`config.mk`:
```
export PLATFORM = asap7
export DESIGN_NAME = pipeline_sequencer
export DESIGN_NICKNAME = d
export VERILOG_FILES = /design/src/rtl/pipeline_sequencer.sv
export SDC_FILE = /design/constraint.sdc
export NUM_CORES = 1
export LEC_CHECK = 0
export BUFFER_PORTS_ARGS = -buffer_cell BUFx2_ASAP7_75t_R
export CAP_MARGIN = 20
export CELL_PAD_IN_SITES_DETAIL_PLACEMENT = 2
export CELL_PAD_IN_SITES_GLOBAL_PLACEMENT = 2
export CORE_MARGIN = 2
export CORE_UTILIZATION = 23
export CORNER = WC
export CTS_BUF_LIST = BUFx2_ASAP7_75t_R BUFx4_ASAP7_75t_R BUFx8_ASAP7_75t_R
export DETAILED_ROUTE_END_ITERATION = 12
export PLACE_DENSITY = 0.89
export REMOVE_ABC_BUFFERS = 1
export SLEW_MARGIN = 20
export SYNTH_ARGS = -nofsm -noshare
export SYNTH_HDL_FRONTEND = slang
export SYNTH_SLANG_ARGS = --single-unit
```
`constraint.sdc`:
```
# times in ps, capacitances in fF
create_clock -name clk -period 490 [get_ports clk]
set_input_delay 98 -clock clk [delete_from_list [all_inputs] [get_ports clk]]
set_output_delay 98 -clock clk [all_outputs]
set_load 10 [all_outputs]
```
`src/rtl/pipeline_sequencer.sv`:
```
// pipeline_sequencer: stage sequencer for an N-stage CPU datapath.
// It runs in one of two modes:
//   - sequential: one instruction in flight, advanced by a phase counter;
//   - pipelined: per-stage valid bits, hazard stalls, memory freeze and
//     redirect flushes.
// Optional feature macro: PERF_COUNTER_EN enables the retired/stall counters.
// When the macro is undefined, both counter ports read as zero and no
// counter flops are built.
module pipeline_sequencer #(
  parameter int unsigned STAGES         = 5,
  parameter int unsigned ID_STAGE       = 1,
  parameter int unsigned MEM_STAGE      = 3,
  parameter int unsigned REDIRECT_STAGE = 3
) (
  input  logic              clk,
  input  logic              reset,
  input  logic              mode,
  input  logic              hazard,
  input  logic              redirect,
  input  logic              mem_ready,
  input  logic              halt,
  output logic              pc_wren,
  output logic              pc_redirect,
  output logic [STAGES-2:0] stage_wren,
  output logic [STAGES-2:0] stage_clear,
  output logic [STAGES-1:0] stage_valid,
  output logic              ram_wren,
  output logic              reg_wren,
  output logic              busy,
  output logic              halted,
  output logic [31:0]       retired_count,
  output logic [31:0]       stall_count
);

  localparam int unsigned PW   = $clog2(STAGES);
  localparam int unsigned LAST = STAGES - 1;

  typedef enum logic [1:0] {
    START  = 2'd0,
    RUN    = 2'd1,
    DRAIN  = 2'd2,
    HALTED = 2'd3
  } state_t;

  state_t            state_q, state_d;
  logic              mode_q;
  logic [PW-1:0]     p_q, p_d;
  logic [STAGES-1:1] valid_q, valid_d;
  logic [STAGES-1:0] pipe_sv;
  logic              active, pipe, fetch, seq_run, seq_wait;
  logic              freeze, redir_take, hz_take;

  // Reset blanks every enable in the cycle it is asserted, aborting any instruction.
  assign active     = (state_q == RUN || state_q == DRAIN) && !reset;
  assign pipe       = active && mode_q;
  assign fetch      = pipe && state_q == RUN && !halt;
  assign pipe_sv    = {valid_q, fetch};
  // Sequential halt takes effect only between instructions (p = 0).
  assign seq_run    = active && !mode_q && state_q == RUN && !(p_q == '0 && halt);
  assign seq_wait   = seq_run && p_q == PW'(MEM_STAGE) && !mem_ready;
  // Pipelined priority: freeze > redirect > hazard > normal.
  assign freeze     = pipe && pipe_sv[MEM_STAGE] && !mem_ready;
  assign redir_take = pipe && !freeze && pipe_sv[REDIRECT_STAGE] && redirect;
  assign hz_take    = pipe && !freeze && !redir_take && pipe_sv[ID_STAGE] && hazard;

  assign busy   = |stage_valid[STAGES-1:1];
  assign halted = state_q == HALTED && !reset;

  // State register.
  always_ff @(posedge clk) begin
    if (reset) state_q <= START;
    else       state_q <= state_d;
  end

  // Next-state logic.
  always_comb begin
    state_d = state_q;
    case (state_q)
      START:   state_d = RUN;
      RUN:     if (halt && (mode_q || p_q == '0)) state_d = DRAIN;
      DRAIN:   if (!busy) state_d = HALTED;
               else if (!halt) state_d = RUN;
      HALTED:  if (!halt) state_d = RUN;
      default: state_d = START;
    endcase
  end

  // Enable outputs, decoded from registered state and current inputs.
  always_comb begin
    pc_wren     = 1'b0;
    pc_redirect = 1'b0;
    stage_wren  = '0;
    stage_clear = '0;
    ram_wren    = 1'b0;
    reg_wren    = 1'b0;
    stage_valid = '0;
    if (seq_run) begin
      for (int unsigned i = 0; i < STAGES; i++) stage_valid[i] = (p_q == PW'(i));
      if (!seq_wait) begin
        for (int unsigned i = 0; i < LAST; i++) stage_wren[i] = (p_q == PW'(i));
        ram_wren = (p_q == PW'(MEM_STAGE));
        if (p_q == PW'(LAST)) begin
          pc_wren     = 1'b1;
          pc_redirect = 1'b1;
          reg_wren    = 1'b1;
        end
      end
    end else if (pipe) begin
      stage_valid = pipe_sv;
      if (redir_take) begin
        pc_wren     = 1'b1;
        pc_redirect = 1'b1;
        stage_wren  = '1;
        for (int unsigned i = 0; i < REDIRECT_STAGE; i++) stage_clear[i] = 1'b1;
      end else if (hz_take) begin
        for (int unsigned i = ID_STAGE; i < LAST; i++) stage_wren[i] = 1'b1;
        stage_clear[ID_STAGE] = 1'b1;
      end else if (!freeze) begin
        pc_wren    = 1'b1;
        stage_wren = '1;
      end
      // Not fetching (draining): hold the PC and inject bubbles behind IF.
      if (!fetch) begin
        pc_wren        = 1'b0;
        stage_clear[0] = 1'b1;
      end
      ram_wren = pipe_sv[MEM_STAGE] && mem_ready;
      reg_wren = pipe_sv[LAST] && !freeze;
    end
  end

  // Next phase and next valid bits follow the enables just decoded.
  always_comb begin
    p_d     = p_q;
    valid_d = valid_q;
    if (seq_run && !seq_wait) p_d = (p_q == PW'(LAST)) ? '0 : p_q + PW'(1);
    if (pipe) begin
      for (int unsigned i = 0; i < LAST; i++)
        if (stage_wren[i]) valid_d[i+1] = pipe_sv[i] && !stage_clear[i];
    end
  end

  // Phase counter, valid bits and latched mode.
  always_ff @(posedge clk) begin
    if (reset) begin
      p_q     <= '0;
      valid_q <= '0;
      mode_q  <= 1'b0;
    end else begin
      p_q     <= p_d;
      valid_q <= valid_d;
      if (state_q == START) mode_q <= mode;
    end
  end

`ifdef PERF_COUNTER_EN
  logic [31:0] retired_q, stall_q;

  // Retired-instruction and lost-cycle counters, wrapping modulo 2^32.
  always_ff @(posedge clk) begin
    if (reset) begin
      retired_q <= 32'd0;
      stall_q   <= 32'd0;
    end else begin
      if (reg_wren) retired_q <= retired_q + 32'd1;
      if (freeze || hz_take || seq_wait) stall_q <= stall_q + 32'd1;
    end
  end

  assign retired_count = retired_q;
  assign stall_count   = stall_q;
`else
  assign retired_count = 32'd0;
  assign stall_count   = 32'd0;
`endif

endmodule

```
==> results of run 1 <==
## metrics by stage
stage / setup WS [ps] / area [sq um] / instances
6_report: -34.8 / 20.3 / 270
3_5_place_dp: 9.42 / 18.5 / 262
4_1_cts: -32.4 / 19.6 / 266
2_1_floorplan: -58.5 / 14.0 / 163
3_3_place_gp: 13.3 / 18.5 / 262
5_1_grt: -47.2 / 20.3 / 270
## synthesized netlist by cell type (all sizes together) (2+ instances only)
library cell	instances	share of area, %
AO32	5	3.4
AND4	2	1.4
NAND2	6	3.1
AOI21	3	2.0
OA211	2	1.4
OR3	6	3.1
BUF	75	35
DFFHQN	10	17
AND3	5	2.6
OA21	3	1.8
AO21	9	4.6
AND2	9	4.6
OAI21	3	2.0
OR2	5	2.7
NOR2	3	1.9
INV	15	3.9
OR4	4	2.4
## worst max-delay path, delay by kind of cell (launching register included)
family	cells	cell delay, ps
AOI/OAI and AO/OA	1	57
and+or+nand+nor	2	109
DFF	1	97
buffers and inverters	3	103
## logic make-up (layout without fill, tap and decap cells)
group,after synthesis,count (layout),synth area share [%]
buffers and inverters,90,60,38.4
other,1,65,0.256
AND/OR/NAND/NOR,43,43,24.3
AO/OA/AOI/OAI,29,29,19.0
XOR/XNOR,1,1,1.02
flip-flops,10,10,17.1
## per-layer routing
layer / wire length, microns / part of all wire (%) / GRT usage [%]
M6: 0 / 0 / 0
M4: 83 / 15 / 3.41
M3: 246 / 45 / 7.32
M7: 0 / 0 / 0
M2: 170 / 31 / 6.63
M5: 43 / 7.9 / 1.68
## sequential cells by signal (all words and copies together) (netlist names)
signal   count
mode_q       1
p_q          3
state_q      2
valid_q      4
## worst max path at each step
stage | end | depth (start not counted)
3_3_place_gp | pc_wren | 7
6_report | busy | 6
5_1_grt | stage_wren[0] | 5
2_1_floorplan | busy | 4
3_5_place_dp | pc_wren | 7
4_1_cts | stage_wren[0] | 5
## power breakdown
part | internal, mW | leakage, nW | switching [mW]
registers | 0.0203 | 26.5 | 0.000807
logic | 0.00943 | 257 | 0.0394
clock network | 0.00491 | 2.83 | 0.00646
## what timing repair did
item                       CTS  global route
resized for setup           38             8
pin swaps                    4             3
setup buffers                1             4
setup endpoints to repair   15            15
## layout make-up
cell class / count / area [sq um]
inverter: 15 / 0.671
tie: 65 / 2.84
fill: 453 / 51.1
sequential: 10 / 2.92
tap: 62 / 1.81
clock buffer: 3 / 0.219
multi-input combinational: 73 / 7.81
timing repair buffer: 42 / 4.07
==> impl_metrics.json, run 1 <==
{
  "status": "finished with violations",
  "violations": "negative setup slack",
  "grt_max_degree": 8,
  "cp_slowest_cell": "DFFHQNx1",
  "setup_slack_ps": -34.8,
  "io_buffers": 24,
  "vias": 1349,
  "clock-sinks": 10,
  "routed_wl_microns": 543,
  "h-tree-depth": 1,
  "setup_violations": 13,
  "timing.max_slew.rel_slack_pct": 72.5,
  "power_mw": 0.0817,
  "synthArstFlopShare_pct": 0,
  "synthCells": 174,
  "die_height_microns": 12.6,
  "whs_ps": 91.3,
  "area_growth_pct": 19.1,
  "power.density_mw_per_mm2": 4010,
  "setup_tns_ps": -291,
  "synth_ff_type": "DFFHQNx1",
  "initialDrtViolationCount": 14,
  "cp.required_ps": 392,
  "cts_buffers": 3,
  "cp_max_fo": 7,
  "cap_violations": 0,
  "grt_setup_unrepaired": "yes",
  "final_common_cell": "TIELOx1",
  "viasPerCell": 5.00,
  "num_antenna_cells": 0,
  "clk_transition_reported_paths_ps": 30,
  "worstMarginPinSlew_ps": 88.1,
  "critPathLaunch": "state_q[0]",
  "ios": 90,
  "yosysWarningCount": 1,
  "post-route-period-util_pct": 107,
  "reg2reg_from": "state_q[0]",
  "min_delay_path_depth": 3,
  "hp-start": "halt",
  "hpwlAfterDp_microns": 474,
  "synth.avg_cell_area_sq_um": 0.0981,
  "worstPathArrival_ps": 427,
  "row_count": 31,
  "slew_violations": 0,
  "synth-seq-area-share_pct": 17.1,
  "post-route-min-period_ps": 525,
  "hold_class": "input pin to flip-flop",
  "r2r_slack_ps": 82,
  "wl_per_cell_microns": 2.01,
  "die_w_microns": 12.6,
  "insertion_delay_ps": 58,
  "drc": 0,
  "drive_gt1_share_pct": 35.6,
  "crit_type": "flip-flop to output port",
  "root_buffer": "BUFx2",
  "cts_buffer_depth": 2,
  "ys_seq_elements": 10,
  "coreArea_sq_um": 71.4,
  "hold_viol_final": 0,
  "grt.total_usage_pct": 3.86,
  "first_global_vias": 1307,
  "cp-start-kind": "flip-flop",
  "crit_chain": "BUFx3 > INVx2 > AND4x2 > AO32x1 > OR4x1 > BUFx6f",
  "rr_endpoint": "state_q[0]",
  "drtAntennaViolNets": 0,
  "nets": 217,
  "slowest_delay_ps": 97,
  "grt_pass1_wl_microns": 787,
  "grt_overflow": 0,
  "place.gp.congestion": 0.538,
  "r2r_cells": 7,
  "syn_area_sq_um": 17.1,
  "utilization_pct": 28.5,
  "synth_cell_types": 32,
  "max-vdd-ir-drop_uv": 473,
  "min_to": "p_q[0]",
  "critPathCaptureType": "output port",
  "tritoncts": "built",
  "holdBufCountCts": 0,
  "start_util_pct": 23.9,
  "fin_skew_ps": 3.90,
  "layout_common_cells": "TIELOx1 (65), BUFx2 (26), INVx1 (14)",
  "dr.pass1.iters": 2,
  "die-area_sq_um": 159,
  "fmax_mhz": 1910,
  "p_leak_nw": 286
}
Power figures use the tool's default switching activity.
==> run 2, diff against run 1 <==
Settings changed: BUFFER_PORTS_ARGS -buffer_cell BUFx2_ASAP7_75t_R to -buffer_cell BUFx3_ASAP7_75t_R, GPL_TIMING_DRIVEN from default to 1.
==> run 2 against run 1 <==
Compared with the run above: the run still ends with negative setup slack unresolved; critical endpoint unchanged; die area stayed put; clock power hardly changed; largest cell class unchanged; global-route usage is 0.43 points higher; clock skew is 0.46 ps lower; routed wire length is 9.4% higher; register-to-register slack worse by 40 ps; non-clock buffer count is 9 higher.
==> impl_metrics.json, run 2 (same netlist as run 1, synthesis figures left out) <==
{
  "tritoncts": "built",
  "post-place-ws_ps": 19.9,
  "die-area_sq_um": 159,
  "drtAntennaViolNets": 0,
  "insertion_delay_ps": 59,
  "clk_transition_reported_paths_ps": 30,
  "r2r_slack_ps": 42,
  "holdBufCountCts": 0,
  "cts_buffer_depth": 2,
  "crit_type": "flip-flop to output port",
  "final_common_cell": "TIELOx1",
  "crit_family": "simple AND/OR/NAND/NOR gates",
  "hold_viol_final": 0,
  "grt_setup_unrepaired": "yes",
  "timing.max_slew.rel_slack_pct": 72.7,
  "h-tree-depth": 1,
  "slew_violations": 0,
  "cts_buffers": 3,
  "min_to": "p_q[0]",
  "fmax_mhz": 1910,
  "coreArea_sq_um": 71.4,
  "row_count": 31,
  "wl_per_cell_microns": 2.13,
  "power.density_mw_per_mm2": 3950,
  "path_depth": 6,
  "status": "finished with violations",
  "rr_endpoint": "valid_q[1]",
  "first_global_vias": 1444,
  "routed_wl_microns": 594,
  "top_register": "valid_q",
  "io_buffers": 24,
  "initialDrtViolationCount": 22,
  "layout_common_cells": "TIELOx1 (65), BUFx2 (24), BUFx3 (15)",
  "cp-start-kind": "flip-flop",
  "dr.pass1.iters": 2,
  "grt_pass1_wl_microns": 853,
  "nets": 226,
  "cap_violations": 0,
  "setup_slack_ps": -33.1,
  "worstPathArrival_ps": 425,
  "die_w_microns": 12.6,
  "cp_max_fo": 8,
  "violations": "negative setup slack",
  "reg_top3": "valid_q x4, p_q x3, state_q x2",
  "clock-sinks": 10,
  "place.gp.congestion": 0.519,
  "grt_overflow": 0,
  "fin_skew_ps": 3.44,
  "hpwlAfterDp_microns": 470,
  "cp_slowest_cell": "DFFHQNx1",
  "die_height_microns": 12.6,
  "p_leak_nw": 323,
  "root_buffer": "BUFx2",
  "drc": 0,
  "largest_reg_flops": 4,
  "area_growth_pct": 26.0,
  "post-route-min-period_ps": 523,
  "worstMarginPinSlew_ps": 87.4,
  "start_util_pct": 23.9,
  "num_antenna_cells": 0,
  "ios": 90,
  "hold_class": "input pin to flip-flop",
  "crit_chain": "BUFx3 > INVx2 > AND4x2 > AO32x1 > OR4x1 > BUFx6f",
  "hp-start": "halt",
  "critPathCaptureType": "output port",
  "grt.total_usage_pct": 4.28,
  "reg2reg_from": "state_q[1]",
  "vias": 1413,
  "cp.required_ps": 392,
  "drive_gt1_share_pct": 40.1,
  "max-vdd-ir-drop_uv": 624,
  "min_delay_path_depth": 3,
  "setup_violations": 15,
  "slowest_delay_ps": 100,
  "post-route-period-util_pct": 107,
  "setup_tns_ps": -280,
  "path_buf_inv": 3,
  "r2r_cells": 8,
  "grt_max_degree": 9,
  "viasPerCell": 5.06
}
## run 2: cell count changes in the layout (fill, tap and decap cells not counted)
| cell | delta |
|---|---|
| OR2x6 | +1 |
| BUFx3 | +9 |
| INVx2 | +3 |
| BUFx6f | +1 |
| OR2x4 | -1 |
| AND3x2 | +1 |
| INVx1 | -3 |
| BUFx2 | -2 |
| BUFx12f | +1 |
| AND3x1 | -1 |
## run 2: how the worst max path moves through the flow
stage	start	end	slack, ps
floorplan	state_q[1]	busy	-59
global placement	state_q[0]	busy	23
detailed placement	state_q[0]	pc_wren	20
CTS	state_q[1]	busy	-31
global route	state_q[1]	busy	-48
finish	state_q[0]	busy	-33
## run 2: metrics by stage
step | util [%] | power, mW | cells | hold slack (ps) | instance area [sq um]
2_1_floorplan | - | 0.0619 | 163 | 89.3 | 14.0
3_3_place_gp | 25.7 | 0.0670 | 255 | 101 | 18.3
3_5_place_dp | 25.7 | 0.0674 | 255 | 101 | 18.3
4_1_cts | 28.8 | 0.0821 | 271 | 82.7 | 20.6
5_1_grt | 30.1 | 0.0877 | 279 | 83.4 | 21.5
6_report | 30.1 | 0.0849 | 279 | 84.6 | 21.5
## run 2: repair_timing
item / 4_1_cts / 5_1_grt
resized for setup: 33 / 10
endpoints found under the setup margin: 15 / 15
pin swaps: 13 / 11
setup buffers: 13 / 8
## run 2: per-layer routing
layer | vias to the layer above | part of all wire, % | GRT usage [%] | wire, microns
M5 | 0 | 7.4 | 1.83 | 44
M1 | 523 | - | - | -
M6 | 0 | 0 | 0 | 0
M4 | 47 | 14 | 3.78 | 81
M2 | 718 | 32 | 7.05 | 188
M7 | - | 0 | 0 | 0
M3 | 125 | 47 | 8.44 | 279
## run 2: report_power, final
part / switching (mW) / internal, mW
sequential: 0.000950 / 0.0203
clock: 0.00655 / 0.00490
combinational: 0.0404 / 0.0114
total: 0.0479 / 0.0366
## run 2: worst reg2reg max path, stage by stage, from the launching register on
cell and delay (ps):
DFFHQNx1 106, XNOR2x1 54, BUFx3 39, OR2x6 40, OR3x1 54, BUFx2 37, BUFx2 30, OR3x1 47
AOI21x1 19
## run 2: final cells by class
type / instances / area [sq um]
Inverter: 15 / 0.714
Tie cell: 65 / 2.84
Fill cell: 452 / 49.9
Sequential cell: 10 / 2.92
Tap cell: 62 / 1.81
Multi-Input combinational cell: 73 / 7.89
Timing Repair Buffer: 51 / 5.12
Clock buffer: 3 / 0.219
==> run 3, diff against run 2 <==
Settings changed: ABC_CLOCK_PERIOD_IN_PS from default to 490, SETUP_SLACK_MARGIN from default to 40.0.
==> run 3 against run 2 <==
Compared with the run above: the run still ends with negative setup slack unresolved; maximum frequency increased by 0.33%; hold slack got worse by 1.6 ps; die area unchanged; utilization increased by 0.59 points; first-iteration DRC count increased by 23%; sequential power about the same; global-route usage about the same.
==> impl_metrics.json, run 3 (same netlist as run 1, synthesis figures left out) <==
{
  "h-tree-depth": 1,
  "vias": 1358,
  "top_register": "valid_q",
  "start_util_pct": 23.9,
  "worstMarginPinSlew_ps": 84.6,
  "clock-sinks": 10,
  "tritoncts": "built",
  "die_w_microns": 12.6,
  "area_growth_pct": 28.4,
  "cp-start-kind": "flip-flop",
  "multiInputGateArea_sq_um": 7.99,
  "crit_chain": "XNOR2x1 > NOR2x2 > AO32x1 > OR4x1 > BUFx6f",
  "rr_endpoint": "valid_q[1]",
  "nets": 224,
  "final_common_cell": "TIELOx1",
  "post-route-min-period_ps": 521,
  "setup_violations": 14,
  "reg_top3": "valid_q x4, p_q x3, state_q x2",
  "dr.pass1.iters": 2,
  "area.sequential_sq_um": 2.92,
  "reg2reg_from": "state_q[1]",
  "cts_buffers": 3,
  "r2r_slack_ps": 45,
  "power.density_mw_per_mm2": 3890,
  "setup_tns_ps": -199,
  "root_buffer": "BUFx2",
  "die_height_microns": 12.6,
  "hold_class": "input pin to flip-flop",
  "holdBufCountCts": 0,
  "viasPerCell": 4.90,
  "violations": "negative setup slack",
  "initialDrtViolationCount": 27,
  "power_mw": 0.0853,
  "max-vdd-ir-drop_uv": 524,
  "hp-start": "halt",
  "status": "finished with violations",
  "grt_overflow": 0,
  "cp_max_fo": 6,
  "slowest_delay_ps": 104,
  "fin_skew_ps": 3.51,
  "cts_buffer_depth": 2,
  "insertion_delay_ps": 59,
  "grt_pass1_wl_microns": 848,
  "row_count": 31,
  "ios": 90,
  "cap_violations": 0,
  "m2_length_microns": 191,
  "setup_slack_ps": -31.3,
  "slew_violations": 0,
  "fillCellCount": 446,
  "instances_no_fill": 277,
  "timing.max_slew.rel_slack_pct": 73.6,
  "utilization_pct": 30.7,
  "r2r_cells": 8,
  "drc": 0,
  "first_global_vias": 1426,
  "critPathCaptureType": "output port",
  "drive_gt1_share_pct": 39.5,
  "grt.total_usage_pct": 4.27,
  "place.gp.congestion": 0.519,
  "grt_max_degree": 9,
  "wl_m4_microns": 70,
  "cp.required_ps": 392,
  "dp.cells": 255,
  "grt_setup_unrepaired": "yes",
  "drtAntennaViolNets": 0,
  "hpwlAfterDp_microns": 470,
  "fmax_mhz": 1920,
  "largest_reg_flops": 4,
  "p_leak_nw": 345,
  "hold_viol_final": 0,
  "coreArea_sq_um": 71.4,
  "io_buffers": 24,
  "min_to": "p_q[0]",
  "routed_wl_microns": 578,
  "m3WireLength_microns": 269,
  "num_antenna_cells": 0,
  "worstPathArrival_ps": 423,
  "cp_slowest_cell": "DFFHQNx1",
  "min_delay_path_depth": 3,
  "die-area_sq_um": 159,
  "post-route-period-util_pct": 106,
  "layout_common_cells": "TIELOx1 (65), BUFx2 (20), BUFx6f (18)",
  "wl_per_cell_microns": 2.09,
  "crit_type": "flip-flop to output port",
  "clk_transition_reported_paths_ps": 29
}
## run 3: area by class of cell
cell class,count,area share [%]
multi-input cells,73,36.4
repair buffers,49,24.8
flip-flops and latches,10,13.3
tie cells,65,13.0
well taps,62,8.24
inverters,15,3.26
clock buffers,3,0.997
## run 3: worst max path at each step
stage,endpoint,slack [ps],from
6_report,busy,-31,state_q[1]
5_1_grt,busy,-48,state_q[1]
4_1_cts,busy,-31,state_q[1]
3_5_place_dp,pc_wren,20,state_q[0]
3_3_place_gp,busy,23,state_q[0]
2_1_floorplan,busy,-59,state_q[1]
## run 3: power by group
group	internal (mW)	switching (mW)	leakage [nW]
Combinational	0.0121	0.0404	315
Sequential	0.0204	0.000904	26.5
Clock	0.00490	0.00630	2.83
Total	0.0373	0.0476	345
## run 3: stage by stage
stage               setup slack [ps]  area, sq um  hold WS [ps]
floorplan                      -58.5         14.0          89.3
global route                   -47.6         21.9          82.8
finish                         -31.3         21.9          82.9
global placement                23.2         18.3           101
detailed placement              19.9         18.3           101
CTS                            -31.0         21.1          82.7
## run 3: metal layers
layer	up-vias	share of wire [%]	track usage, %
M7	-	0	0
M6	0	0	0
M5	0	8.0	1.83
M4	47	12	3.41
M3	109	47	8.29
M2	683	33	7.46
M1	519	-	-
## run 3: what timing repair did
item / 4_1_cts / 5_1_grt
pin swaps: 15 / 8
setup buffers: 14 / 5
setup endpoints to repair: 17 / 18
gates cloned: 0 / 0
gates resized for setup: 46 / 10
endpoints found under the hold margin: 0 / 0
## run 3: worst max-delay path: cells and delay by family (launching register included)
kind | cells | cell delay, ps
buffers and inverters | 1 | 41
AND/OR/NAND/NOR | 2 | 104
flip-flops | 1 | 104
XOR/XNOR | 1 | 56
AO/OA/AOI/OAI | 1 | 56
